$ cat config.mk
export PLATFORM = ihp-sg13g2
export DESIGN_NAME = game_sequencer
export DESIGN_NICKNAME = d
export VERILOG_FILES = /design/src/rtl/game_sequencer.sv
export SDC_FILE = /design/constraint.sdc
export NUM_CORES = 1
export LEC_CHECK = 0
export BUFFER_PORTS_ARGS = -buffer_cell sg13g2_buf_2
export CELL_PAD_IN_SITES_DETAIL_PLACEMENT = 0
export CELL_PAD_IN_SITES_GLOBAL_PLACEMENT = 1
export CORE_MARGIN = 35
export CORE_UTILIZATION = 35
export DETAILED_ROUTE_END_ITERATION = 10
export PLACE_DENSITY_LB_ADDON = 0.1
export SKIP_CTS_REPAIR_TIMING = 1
export SLEW_MARGIN = 5
export SYNTH_ARGS = -nofsm -noshare
export SYNTH_HDL_FRONTEND = slang
export SYNTH_SLANG_ARGS = --single-unit
$ cat constraint.sdc
create_clock -name clk_148_mhz -period 1.18 [get_ports clk_148_mhz]
set_input_delay 0.059 -clock clk_148_mhz [delete_from_list [all_inputs] [get_ports clk_148_mhz]]
set_output_delay 0.059 -clock clk_148_mhz [all_outputs]
set_load 0.02 [all_outputs]
$ cat src/rtl/game_sequencer.sv
// Frame-synchronous game controller: IDLE/PLAY/OVER state machine, obstacle scrolling,
// LFSR-driven gap height, collision latch and saturating score.
module game_sequencer #(
  parameter int unsigned H_ACTIVE   = 1920,
  parameter int unsigned V_ACTIVE   = 1080,
  parameter int unsigned H_START    = 1720,
  parameter int unsigned V_GAP_INIT = 400,
  parameter int unsigned GAP_MIN    = 100,
  parameter int unsigned SPEED      = 4,
  parameter logic [7:0]  LFSR_SEED  = 8'hA5
) (
  input  logic        clk_148_mhz,
  input  logic        rst_n,
  input  logic [11:0] h_count,
  input  logic [10:0] v_count,
  input  logic        display_on,
  input  logic        btn_start,
  input  logic        player_px,
  input  logic        obstacle_px,
  output logic [11:0] h_obstacle,
  output logic [10:0] v_gap,
  output logic [1:0]  game_state,
  output logic [7:0]  score,
  output logic        frame_tick
);

  // Obstacle must start on screen, and the tallest gap (GAP_MIN + 510 + 400) must fit.
  if (H_START >= H_ACTIVE || LFSR_SEED == 8'h00 || GAP_MIN + 910 > V_ACTIVE) begin : g_bad_param
    $error("game_sequencer: illegal parameter combination");
  end

  localparam logic [11:0] HStart   = 12'(H_START);
  localparam logic [11:0] SpeedW   = 12'(SPEED);
  localparam logic [10:0] VGapInit = 11'(V_GAP_INIT);
  localparam logic [10:0] GapMin   = 11'(GAP_MIN);
  localparam logic [10:0] VActive  = 11'(V_ACTIVE);

  typedef enum logic [1:0] {
    StIdle = 2'b00,
    StPlay = 2'b01,
    StOver = 2'b10,
    StBad  = 2'b11
  } state_e;

  state_e      state_q, state_d;
  logic [11:0] h_obs_q, h_obs_d;
  logic [10:0] v_gap_q, v_gap_d;
  logic [7:0]  score_q, score_d;
  logic        hit_q, hit_d;
  logic [7:0]  lfsr_q;
  logic        btn_meta_q, btn_sync_q, btn_prev_q;
  logic        frame_tick_q;
  logic        start_pulse;
  logic        lfsr_fb;

  assign start_pulse = btn_sync_q & ~btn_prev_q;
  assign lfsr_fb     = lfsr_q[7] ^ lfsr_q[5] ^ lfsr_q[4] ^ lfsr_q[3];

  always_ff @(posedge clk_148_mhz or negedge rst_n) begin
    if (!rst_n) begin
      state_q      <= StIdle;
      h_obs_q      <= HStart;
      v_gap_q      <= VGapInit;
      score_q      <= 8'd0;
      hit_q        <= 1'b0;
      lfsr_q       <= LFSR_SEED;
      btn_meta_q   <= 1'b0;
      btn_sync_q   <= 1'b0;
      btn_prev_q   <= 1'b0;
      frame_tick_q <= 1'b0;
    end else begin
      state_q      <= state_d;
      h_obs_q      <= h_obs_d;
      v_gap_q      <= v_gap_d;
      score_q      <= score_d;
      hit_q        <= hit_d;
      lfsr_q       <= {lfsr_q[6:0], lfsr_fb};
      btn_meta_q   <= btn_start;
      btn_sync_q   <= btn_meta_q;
      btn_prev_q   <= btn_sync_q;
      frame_tick_q <= (h_count == 12'd0) && (v_count == VActive);
    end
  end

  always_comb begin
    state_d = state_q;
    h_obs_d = h_obs_q;
    v_gap_d = v_gap_q;
    score_d = score_q;
    hit_d   = hit_q;

    // Clear has priority; the tick lands in blanking so it never races a real hit.
    if (frame_tick_q) begin
      hit_d = 1'b0;
    end else if (state_q == StPlay && display_on && player_px && obstacle_px) begin
      hit_d = 1'b1;
    end

    case (state_q)
      StIdle: begin
        h_obs_d = HStart;
        v_gap_d = VGapInit;
        score_d = 8'd0;
        if (start_pulse) begin
          state_d = StPlay;
        end
      end
      StPlay: begin
        if (frame_tick_q) begin
          if (hit_q) begin
            state_d = StOver;
          end else if (h_obs_q >= SpeedW) begin
            h_obs_d = h_obs_q - SpeedW;
          end else begin
            h_obs_d = HStart;
            v_gap_d = GapMin + {2'b00, lfsr_q, 1'b0};
            if (score_q != 8'hFF) begin
              score_d = score_q + 8'd1;
            end
          end
        end
      end
      StOver: begin
        if (start_pulse) begin
          state_d = StIdle;
          h_obs_d = HStart;
          v_gap_d = VGapInit;
          score_d = 8'd0;
          hit_d   = 1'b0;
        end
      end
      default: begin
        state_d = StIdle;
        h_obs_d = HStart;
        v_gap_d = VGapInit;
        score_d = 8'd0;
        hit_d   = 1'b0;
      end
    endcase
  end

  assign h_obstacle = h_obs_q;
  assign v_gap      = v_gap_q;
  assign game_state = state_q;
  assign score      = score_q;
  assign frame_tick = frame_tick_q;

endmodule

# Word level (Yosys, flattened, before mapping)
# Index checks and enable logic that the tools add are counted.
# W data, S select, Z words.
dict set report word_totals {
  regBits 46
  latch_bits 0
  ram_bits 0
  mem_bits_ro 0
  elab_cells 66
  memories 0
}
dict set report op_classes {
  n_addsub 3
  n_mul 0
  div 0
  order_cmp 1
  eq_ne 11
  n_shift 0
  n_mux 25
  n_bitwise 5
  reduce_logical 11
}
# cell n
set op_table {}
lappend op_table {{$mux W12} 4}
lappend op_table {{$mux W11} 4}
lappend op_table {{$mux W8} 5}
lappend op_table {{$pmux W12 S2} 1}
lappend op_table {{$pmux W11 S2} 1}
lappend op_table {{$pmux W8 S2} 1}
lappend op_table {{$ge A12 B3 Y1 const B} 1}
lappend op_table {{$logic_not A12 Y1} 1}
lappend op_table {{$ne A2 B2 Y1 const B} 6}
lappend op_table {{$sub A12 B3 Y12 const B} 1}
lappend op_table {{$eq A11 B11 Y1 const B} 1}
lappend op_table {{$add A7 B9 Y10 const A} 1}
lappend op_table {{$add A8 B1 Y8 const B} 1}
lappend op_table {{$mux W2} 4}
lappend op_table {{$ne A8 B8 Y1 const B} 1}
lappend op_table {{$reduce_and A4 Y1} 2}
lappend op_table {{$pmux W2 S3} 1}
lappend op_table {{$reduce_and A5 Y1} 1}
lappend op_table {{$logic_and A1 B1 Y1} 4}
lappend op_table {{$mux W1} 3}
lappend op_table {{$reduce_and A3 Y1} 1}
lappend op_table {{$xor A1 B1 Y1} 3}
lappend op_table {{$eq A2 B1 Y1 const B} 1}
lappend op_table {{$eq A2 B2 Y1 const B} 1}
lappend op_table {{other kinds (6)} 6}

# Longest topological paths before layout
# Gate-level depths: netlist of run 1.
dict set report logic_depth {
  ltp_word 8
  depth_mapped 7
  ltp_nobuf 5
}

# Least setup slack after synthesis of run 1
# OpenSTA, ideal clock, no wires.
dict set report synth_path {
  path_type {reg-to-reg}
  from {register h_obs_q[2] (netlist: h_obstacle[2])}
  to {register score_q[6] (netlist: score[6])}
  setup_ps 122
  arrival_ps 1058
  required_time_ps 1058
  setup_slack_ps 0
  stages_incl_launch_ff 7
  synth_period_minus_slack_ps 1180
  cell_sequence {dfrbpq_1 nand2b_2 nor4_2 a22oi_1 buf_4 nor3_2 mux2_1}
}
dict set report synth_between {
  elab_chain_len 3
}
# item line_no
set synth_rtl {}
lappend synth_rtl {{start, declared} 46} ;# logic [11:0] h_obs_q, h_obs_d;
lappend synth_rtl {{start signal, assigned} 62} ;# h_obs_q <= HStart;
lappend synth_rtl {{start signal, assigned} 73} ;# h_obs_q <= h_obs_d;
lappend synth_rtl {{$ge A12 B3 Y1} 112} ;# end else if (h_obs_q >= SpeedW) begin
lappend synth_rtl {{$ne A2 B2 Y1 (no line)} --}
lappend synth_rtl {{$reduce_and A5 Y1 (no line)} --}
lappend synth_rtl {{end signal, assigned} 75} ;# score_q <= score_d;
lappend synth_rtl {{end, declared} 48} ;# logic [7:0] score_q, score_d;
# Every way passes these cells.
# A chain may end at the register's enable or synchronous reset.

# Worst setup path in the final report of run 1
# Ends and elaborated chain as after synthesis.

==> results of run 1 <==
-- kinds of logic after synthesis --
family	count (synthesis)	share of synthesized area, %
DFF	42	55.10
other	1	0.1944
xor gates and xnor gates	10	3.887
and+or+nand+nor	87	22.84
AOI/OAI and AO/OA	38	10.69
muxes	2	0.9718
buffers and inverters	36	6.317
-- metrics by stage --
step | power, mW | setup WS [ns] | cells | setup TNS (ns)
floorplan | 2.180 | 0.00009437 | 219 | 0
global placement | 2.339 | 0.05142 | 300 | 0
detailed placement | 2.339 | 0.008132 | 300 | 0
CTS | 2.973 | -0.01833 | 315 | -0.01833
global route | 3.066 | -0.08871 | 325 | -0.6162
finish | 2.937 | -0.01177 | 325 | -0.01177
-- power groups by stage --
stage / registers, mW / clock network [mW] / logic (mW)
finish: 2.03 / 0.624 / 0.284
global route: 2.04 / 0.713 / 0.317
CTS: 2.03 / 0.657 / 0.288
detailed placement: 2.05 / 0 / 0.287
global placement: 2.05 / 0 / 0.288
floorplan: 2.08 / 0 / 0.0984
-- sequential cells by signal (all words and copies together), names as in the netlist --
name and flops:
btn_meta_q 1, btn_prev_q 1, btn_sync_q 1, frame_tick 1, game_state 2, h_obstacle 10, hit_q 1, lfsr_q 8
score 8, v_gap 9
-- routing by layer --
metal | wire length (um) | vias to the layer above | GRT usage [%]
Metal3 | 3628 | 15 | 5.935
Metal2 | 4979 | 784 | 10.03
Metal5 | 0 | - | 0
Metal4 | 52 | 0 | 0
Metal1 | - | 976 | -
-- cell usage in the layout (no fill, tap or decap), types with 5 or more instances in the layout --
master,n
a21o_1,11
a21oi_1,9
buf_1,30
buf_2,65
buf_4,9
dfrbpq_1,42
dlygate4sd3_1,5
inv_1,29
nand2_1,13
nand3b_1,9
nand4_1,8
nor2_1,11
nor3_2,6
nor4_1,5
o21ai_1,13
or2_1,5
xnor2_1,10
-- final timing paths --
kind	cells after the start	endpoint	slack, ns
setup / recovery	8	score[6]$_DFFE_PN0P_	-0.01
hold / removal	4	frame_tick$_DFF_PN0_	0.02
setup reg to reg	8	score[6]$_DFFE_PN0P_	-0.01
hold reg to reg	0	btn_sync_q$_DFF_PN0_	0.20
max in group asynchronous	3	btn_prev_q$_DFF_PN0_	0.78
min in group asynchronous	1	score[7]$_DFFE_PN0P_	0.06
-- area by class of cell --
class                   count  area share, %
clock buffers               9          2.681
tie cells                   4         0.5957
flip-flops and latches     42          42.22
clock inverters             6         0.6701
inverters                  23          2.569
multi-input cells         137          31.09
repair buffers            104          20.18
-- worst reg2reg max path: stages, from the launching register on --
cell and delay [ns]:
dfrbpq_1 0.18, nand2b_2 0.12, nor4_2 0.18, a22oi_1 0.10, buf_2 0.11, buf_8 0.08
buf_8 0.07, nor3_2 0.07, mux2_1 0.17
==> summary.txt, run 1 <==
routed wire length: 8659 um
Post-synth top cells: 42 x dfrbpq_1, 23 x inv_1, 15 x nand2_1
share of layout cells above drive strength 1: 28.62%
Longest Clk Path Bufs: 2
final hold vios: 0
fin crit period: 1.192 ns
crit path capture type: flip-flop
FF/Latch Area: 0.002058 sq mm
Clock Latency Late Sink: 0.23 ns
CTS sink cnt: 42
most common cell in the netlist: dfrbpq_1
vias in the first global route: 1877
depth of the CTS H-tree: 3
CP max FO: 8
design area: 0.004873 sq mm
final core utilization: 48.05%
clk slew on worst S/H paths: 0.04 ns
synth top area cells: dfrbpq_1 55%, xnor2_1 3.9%, a21o_1 3.7%
CP arrival: 1.30 ns
initial antenna violation count: 0
switch share: 17.62%
internal power: 2.420 mW
Clk network pwr share: 21.2%
DP HPWL: 7175 um
Die Span Y: 173.3 um
HP Class: in -> reg
Gate Count Post-Synth: 216
Synth Register Bits: 42
worst path cell trace: nand2b_2 > nor4_2 > a22oi_1 > buf_2 > buf_8 > buf_8 > nor3_2 > mux2_1
CTS Buf Count: 9
Tapcell Cnt: 0
top_reg_cell synth: dfrbpq_1
Antenna Nets Post-Route: 0
CTS tree: built
Slew HR: 90.74%
Avg Inst Size Synth: 17.29 sq um
I/O Pins: 63
Clock Tree Root: buf_4
PD cells: 602.7 mW/mm^2
Iteration-0 DRC Markers: 88
sequential power share: 69.1%
fmax: 839.1 MHz
failing checks: negative setup slack
slack of the critical path: -0.01177 ns
Hold Startpoint: h_count[8]
vias: 1775
Unique masters post-synth: 30
Largest stage delay, worst path: 0.18 ns
largest net degree at the start of global routing: 9
delay-heaviest family, CP: simple AND/OR/NAND/NOR gates
pins over their fanout limit: 0
Max Cap Viol: 0
Remaining Overflow, GRT: 0
Slew Limit Fails: 0
row cnt: 26
GRT Total Usage: 3.883%
post-DR vias/cell: 5.462
share of total power in combinational logic: 9.7%
DIE WIDTH: 173.3 um
Cell Area, Synth: 0.003734 sq mm
Buffers on Ports: 58
First-pass DRT Iterations: 4
Switch Pwr: 517.6 uW
startpoint types: flip-flop
Layout Nets: 350
first-pass GRT wire length: 12970 um
crit path from: h_obstacle[2]$_DFFE_PN0P_
static leakage: 346.8 nW
Synth area leader: dfrbpq_1
most frequent CP cell: buf_8
kind of critical path: reg -> reg
Synth top area share: 55.10%
initial core utilization: 36.82%
Multi-input gate area: 0.001515 sq mm
Layout area overhead: 30.52%
Core Region: 0.01014 sq mm
die area: 0.03003 sq mm
slowest cell on the critical path: dfrbpq_1
Setup-failing EPs final: 1
Routability Congestion: 0.5205
placed inst area: 0.004453 sq mm
worst hold margin: 0.01589 ns
fill count: 634
ANT cells: 0
Seq/Total Area, Yosys: 55.10%
final worst-path cycle share: 101.0%
Yosys Warn Count: 1
status: finished, violations left
Slew @ Worst Pin: 0.2321 ns
Worst Path Required: 1.29 ns
Peak VDD IR: 4.229 mV
CP bufs+invs: 3
RR Startpoint: h_obstacle[2]$_DFFE_PN0P_
drt wl/cell: 26.64 um
Residual DRC: 0
Final Skew: 0.005165 ns
RSZ-0062 raised after global routing: yes
No activity file was read; power rests on OpenSTA's default activity.
==> run 2, diff against run 1 <==
Clock period 1.18 ns to 1.25 ns, I/O delays scaled along.
==> run 2 against run 1 <==
Net effect:
- the flow now finishes without violations
- final cell count decreased by 0.31%
- register-to-register slack improved by 0.09 ns
- via count increased by 1.7%
- clock skew decreased by 0.0017 ns
- combinational power decreased by 5%
- clock-buffer cell count unchanged
- sequential cell count unchanged
- critical path depth decreased by 1
==> summary.txt, run 2 (synthesized netlist as in run 1, its figures left out) <==
status: completed
ANT cells: 0 (unchanged)
CP arrival: 1.29 ns (about the same)
RR Startpoint: h_obstacle[4]$_DFFE_PN1P_
Layout area overhead: 26.68%
Iteration-0 DRC Markers: 107 (+22%)
CTS tree: built
Residual DRC: 0 (unchanged)
vias: 1805 (+1.7%)
Multi-input gate area: 0.001444 sq mm (-4.7%)
GRT Total Usage: 3.908% (+0.025 points)
largest net degree at the start of global routing: 9 (unchanged)
crit path from: h_obstacle[4]$_DFFE_PN1P_
PD cells: 587.2 mW/mm^2 (-2.6%)
static leakage: 358.7 nW (+3.4%)
RSZ-0062 raised after global routing: no
Slew Limit Fails: 0 (unchanged)
design area: 0.004730 sq mm (-2.9%)
flip-flop count of the largest register after layout: 10 (unchanged)
DIE WIDTH: 173.3 um (unchanged)
Antenna Nets Post-Route: 0 (unchanged)
GR Util Metal2: 9.914% (-0.11 points)
kind of critical path: reg -> reg
post-DR vias/cell: 5.571 (+2.0%)
Clock Tree Root: buf_4
Longest Clk Path Bufs: 2 (unchanged)
Buffers on Ports: 58 (unchanged)
Worst Path Required: 1.37 ns (+0.08 ns)
Die Span Y: 173.3 um (unchanged)
slack of the critical path: 0.08198 ns (+0.09375 ns)
routed wire length: 8681 um (+0.25%)
Place WS: -0.04032 ns (-0.04845 ns)
CTS Buf Count: 9 (unchanged)
Routability Congestion: 0.5207 (about the same)
r2r setup slk: 0.08 ns (+0.09 ns)
GR Util Metal4: 0% (unchanged)
share of layout cells above drive strength 1: 23.46% (-5.2 points)
First-pass DRT Iterations: 4 (unchanged)
Max Cap Viol: 0 (unchanged)
grt peak-use layer: Metal2
HP Class: in -> reg
Layout Nets: 349 (-0.29%)
Setup-failing EPs final: 0 (-1)
vias in the first global route: 1880 (+0.16%)
fmax: 856.2 MHz (+2.0%)
initial antenna violation count: 0 (unchanged)
Slew HR: 91.03% (+0.29 points)
I/O Pins: 63 (unchanged)
Hold Startpoint: h_count[8]
crit path capture type: flip-flop
fin crit period: 1.168 ns (-0.02375 ns)
final core utilization: 46.64% (-1.4 points)
clk slew on worst S/H paths: 0.04 ns (about the same)
FF/Latch Area: 0.002058 sq mm (unchanged)
initial core utilization: 36.82% (unchanged)
die area: 0.03003 sq mm (unchanged)
cell total after placement: 302 (+0.67%)
Metal3 Track Usage GR: 6.116% (+0.18 points)
CP max FO: 7 (-1)
Slew @ Worst Pin: 0.2248 ns (-0.007240 ns)
depth of the CTS H-tree: 3 (unchanged)
CTS sink cnt: 42 (unchanged)
pins over their fanout limit: 0 (unchanged)
Peak VDD IR: 4.201 mV (-0.66%)
TNS Setup: 0 ns (+0.01177 ns)
drt wl/cell: 26.79 um (+0.56%)
Final Skew: 0.003502 ns (-0.001663 ns)
most frequent cells in the layout: 61 x buf_2, 42 x dfrbpq_1, 36 x buf_1
first-pass GRT wire length: 12900 um (-0.56%)
fill count: 620 (-2.2%)
placed inst area: 0.004453 sq mm (unchanged)
startpoint types: flip-flop
Clock Latency Late Sink: 0.23 ns (about the same)
Tapcell Cnt: 0 (unchanged)
row cnt: 26 (unchanged)
final worst-path cycle share: 93.44% (-7.6 points)
Finished Layout Cells: 324 (-0.31%)
final hold vios: 0 (unchanged)
DP HPWL: 7136 um (-0.54%)
commonest non-fill, non-tap cell in the layout: buf_2
Core Region: 0.01014 sq mm (unchanged)
Remaining Overflow, GRT: 0 (unchanged)
-- run 2: changes by cell type in the layout (fill, tap and decap cells not counted), sizes merged --
cell,change
buf,-1
-- run 2: layout make-up --
| type | instances | share of cell area [%] |
|---|---|---|
| clock buffer | 9 | 2.762 |
| clock inverter | 6 | 0.6904 |
| inverter | 23 | 2.647 |
| multi-input combinational | 137 | 30.53 |
| sequential | 42 | 43.50 |
| tie | 4 | 0.6137 |
| timing repair buffer | 103 | 19.26 |
-- run 2: critical path, cell delays in order (launching register included) --
cell and delay [ns]:
dfrbpq_1 0.19, nand2_1 0.08, nor4_2 0.19, a22oi_1 0.09, buf_4 0.11, buf_1 0.12, nor4_1 0.18, a21o_1 0.10
-- run 2: final timing paths --
kind / to / cells after the start
setup / recovery: v_gap[3]$_DFFE_PN0P_ / 7
hold / removal: frame_tick$_DFF_PN0_ / 4
setup reg to reg: v_gap[3]$_DFFE_PN0P_ / 7
hold reg to reg: btn_sync_q$_DFF_PN0_ / 0
max in group asynchronous: frame_tick$_DFF_PN0_ / 3
min in group asynchronous: lfsr_q[7]$_DFF_PN1_ / 1
-- run 2: layer usage --
metal | wire, um | vias up
Metal5 | 0 | -
Metal4 | 76 | 0
Metal3 | 3557 | 21
Metal2 | 5047 | 803
Metal1 | - | 981
-- run 2: metrics by stage --
step                      hold WS (ns)  power (mW)
after floorplan                0.09473       2.058
after global placement          0.1548       2.208
after detailed placement        0.1551       2.210
after CTS                     -0.09640       2.805
after global routing           0.01854       2.891
final                          0.01149       2.778
-- run 2: report_power, final --
group	switching (mW)	total [mW]	internal [mW]
clock network	0.313	0.592	0.279
registers	0.0300	1.92	1.89
logic	0.150	0.271	0.120
total	0.493	2.78	2.28
==> run 3, diff against run 2 <==
==> constraint.sdc (replaced) <==
create_clock -name clk_148_mhz -period 1.25 [get_ports clk_148_mhz]
set_input_delay 0.1875 -clock clk_148_mhz [delete_from_list [all_inputs] [get_ports clk_148_mhz]]
set_output_delay 0.1875 -clock clk_148_mhz [all_outputs]
set_load 0.02 [all_outputs]
==> run 3 against run 2 <==
Net effect:
- clock skew increased by 0.0011 ns
- global-route usage grew 0.095 points
- critical endpoint is now v_gap[9]$_DFFE_PN0P_
- sequential share of layout area grew 1.4 points
- critical path type unchanged
==> summary.txt, run 3 (synthesized netlist as in run 1, its figures left out) <==
routed length on Metal2: 4864 um (-3.6%)
CTS Buf Count: 9 (unchanged)
most frequent cells in the layout: 60 x buf_2, 42 x dfrbpq_1, 29 x inv_1
depth of the CTS H-tree: 3 (unchanged)
slowest cell on the critical path: dfrbpq_1
First-pass DRT Iterations: 4 (unchanged)
Worst Path Required: 1.36 ns (about the same)
GRT Total Usage: 4.003% (+0.095 points)
fin crit period: 1.178 ns (+0.01015 ns)
placed inst area: 0.004400 sq mm (-1.2%)
share of layout cells above drive strength 1: 24.60% (+1.1 points)
final worst-path cycle share: 94.25% (+0.81 points)
kind of critical path: reg -> reg
Final Skew: 0.004578 ns (+0.001075 ns)
Largest stage delay, worst path: 0.18 ns (about the same)
design area: 0.004581 sq mm (-3.1%)
final core utilization: 45.17% (-1.5 points)
largest net degree at the start of global routing: 9 (unchanged)
Tapcell Cnt: 0 (unchanged)
startpoint types: flip-flop
Die Span Y: 173.3 um (unchanged)
PD cells: 604.3 mW/mm^2 (+2.9%)
Peak VDD IR: 5.897 mV (+40%)
CTS tree: built
Layout Nets: 334 (-4.3%)
fmax: 848.8 MHz (-0.86%)
final hold vios: 0 (unchanged)
Clock Latency Late Sink: 0.23 ns (about the same)
flip-flop count of the largest register after layout: 10 (unchanged)
CP max FO: 8 (+1)
amount of wire on Metal3 after detailed routing: 3720 um (+4.6%)
static leakage: 364.1 nW (+1.5%)
Layout area overhead: 22.69%
Antenna Nets Post-Route: 0 (unchanged)
commonest non-fill, non-tap cell in the layout: buf_2
DR WL Metal4: 57 um (-25%)
die area: 0.03003 sq mm (unchanged)
total power: 2.768 mW (-0.34%)
status: completed
Buffers on Ports: 58 (unchanged)
crit path capture type: flip-flop
Slew HR: 90.53% (-0.50 points)
Core Region: 0.01014 sq mm (unchanged)
Clock Tree Root: buf_4
DP HPWL: 7109 um (-0.38%)
routed wire length: 8642 um (-0.45%)
worst hold margin: 0.04610 ns (+0.03461 ns)
row cnt: 26 (unchanged)
initial antenna violation count: 0 (unchanged)
Setup-failing EPs final: 0 (unchanged)
drt wl/cell: 27.97 um (+4.4%)
most frequent CP cell: buf_4
Longest Clk Path Bufs: 2 (unchanged)
Iteration-0 DRC Markers: 46 (-57%)
HP Class: in -> reg
ANT cells: 0 (unchanged)
RSZ-0062 raised after global routing: yes
Slew Limit Fails: 0 (unchanged)
Remaining Overflow, GRT: 0 (unchanged)
pins over their fanout limit: 0 (unchanged)
Routability Congestion: 0.5176 (-0.60%)
vias in the first global route: 1928 (+2.6%)
worst path cell trace: nand2b_2 > nor4_2 > a22oi_1 > buf_4 > buf_4 > nor4_1 > a21o_1
DIE WIDTH: 173.3 um (unchanged)
CP arrival: 1.29 ns (about the same)
CTS sink cnt: 42 (unchanged)
clk slew on worst S/H paths: 0.04 ns (about the same)
Residual DRC: 0 (unchanged)
first-pass GRT wire length: 13400 um (+3.9%)
I/O Pins: 63 (unchanged)
vias: 1737 (-3.8%)
post-DR vias/cell: 5.621 (+0.90%)
fill count: 643 (+3.7%)
initial core utilization: 36.82% (unchanged)
Slew @ Worst Pin: 0.2373 ns (+0.01249 ns)
Max Cap Viol: 0 (unchanged)
[run 3: changes by cell type in the layout (fill, tap and decap cells not counted)]
| cell | delta |
|---|---|
| buf_1 | -10 |
| buf_2 | -1 |
| dlygate4sd3_1 | -5 |
| buf_4 | +1 |
[run 3: per-stage QoR]
stage	instances	setup WS, ns	setup TNS (ns)
floorplan	219	0.07009	0
detailed placement	293	0.07822	0
CTS	308	0.05512	0
finish	309	0.07183	0
global route	309	-0.02266	-0.04436
global placement	293	0.09598	0
[run 3: report_power, final]
group | switching (mW) | total (mW) | internal (mW)
logic | 0.148 | 0.262 | 0.114
registers | 0.0306 | 1.92 | 1.88
clock network | 0.311 | 0.591 | 0.279
total | 0.491 | 2.77 | 2.28
[run 3: path summary, 6_finish.rpt]
kind | startpoint | to | slack, ns | depth (start not counted)
min | btn_start | btn_meta_q$_DFF_PN0_ | 0.05 | 1
min in group asynchronous | rst_n | score[0]$_DFFE_PN0P_ | 0.20 | 1
max | h_obstacle[2]$_DFFE_PN0P_ | v_gap[9]$_DFFE_PN0P_ | 0.07 | 7
min reg2reg | btn_meta_q$_DFF_PN0_ | btn_sync_q$_DFF_PN0_ | 0.20 | 0
max reg2reg | h_obstacle[2]$_DFFE_PN0P_ | v_gap[9]$_DFFE_PN0P_ | 0.07 | 7
max in group asynchronous | rst_n | game_state[1]$_DFFE_PN0P_ | 0.65 | 3
[run 3: worst max-delay path: cells and delay by family, from the launching register on]
family,cells,cell delay [ns]
buffers and inverters,2,0.22
and+or+nand+nor,3,0.44
DFF,1,0.18
AOI/OAI and AO/OA,2,0.22
[run 3: layout make-up]
cell class / instances / area, sq um / share of cell area, %
Tie cell: 4 / 29.03 / 0.6337
Sequential cell: 42 / 2058 / 44.91
Timing Repair Buffer: 88 / 762.0 / 16.63
Inverter: 23 / 125.2 / 2.733
Multi-Input combinational cell: 137 / 1444 / 31.52
Clock buffer: 9 / 130.6 / 2.851
Clock inverter: 6 / 32.66 / 0.7129
[run 3: routing by layer]
layer   vias up  GRT usage, %  share of wire [%]
Metal5        -             0                  0
Metal4        0             0               0.66
Metal3        7         6.297                 43
Metal1      953             -                  -
Metal2      777         10.11                 56
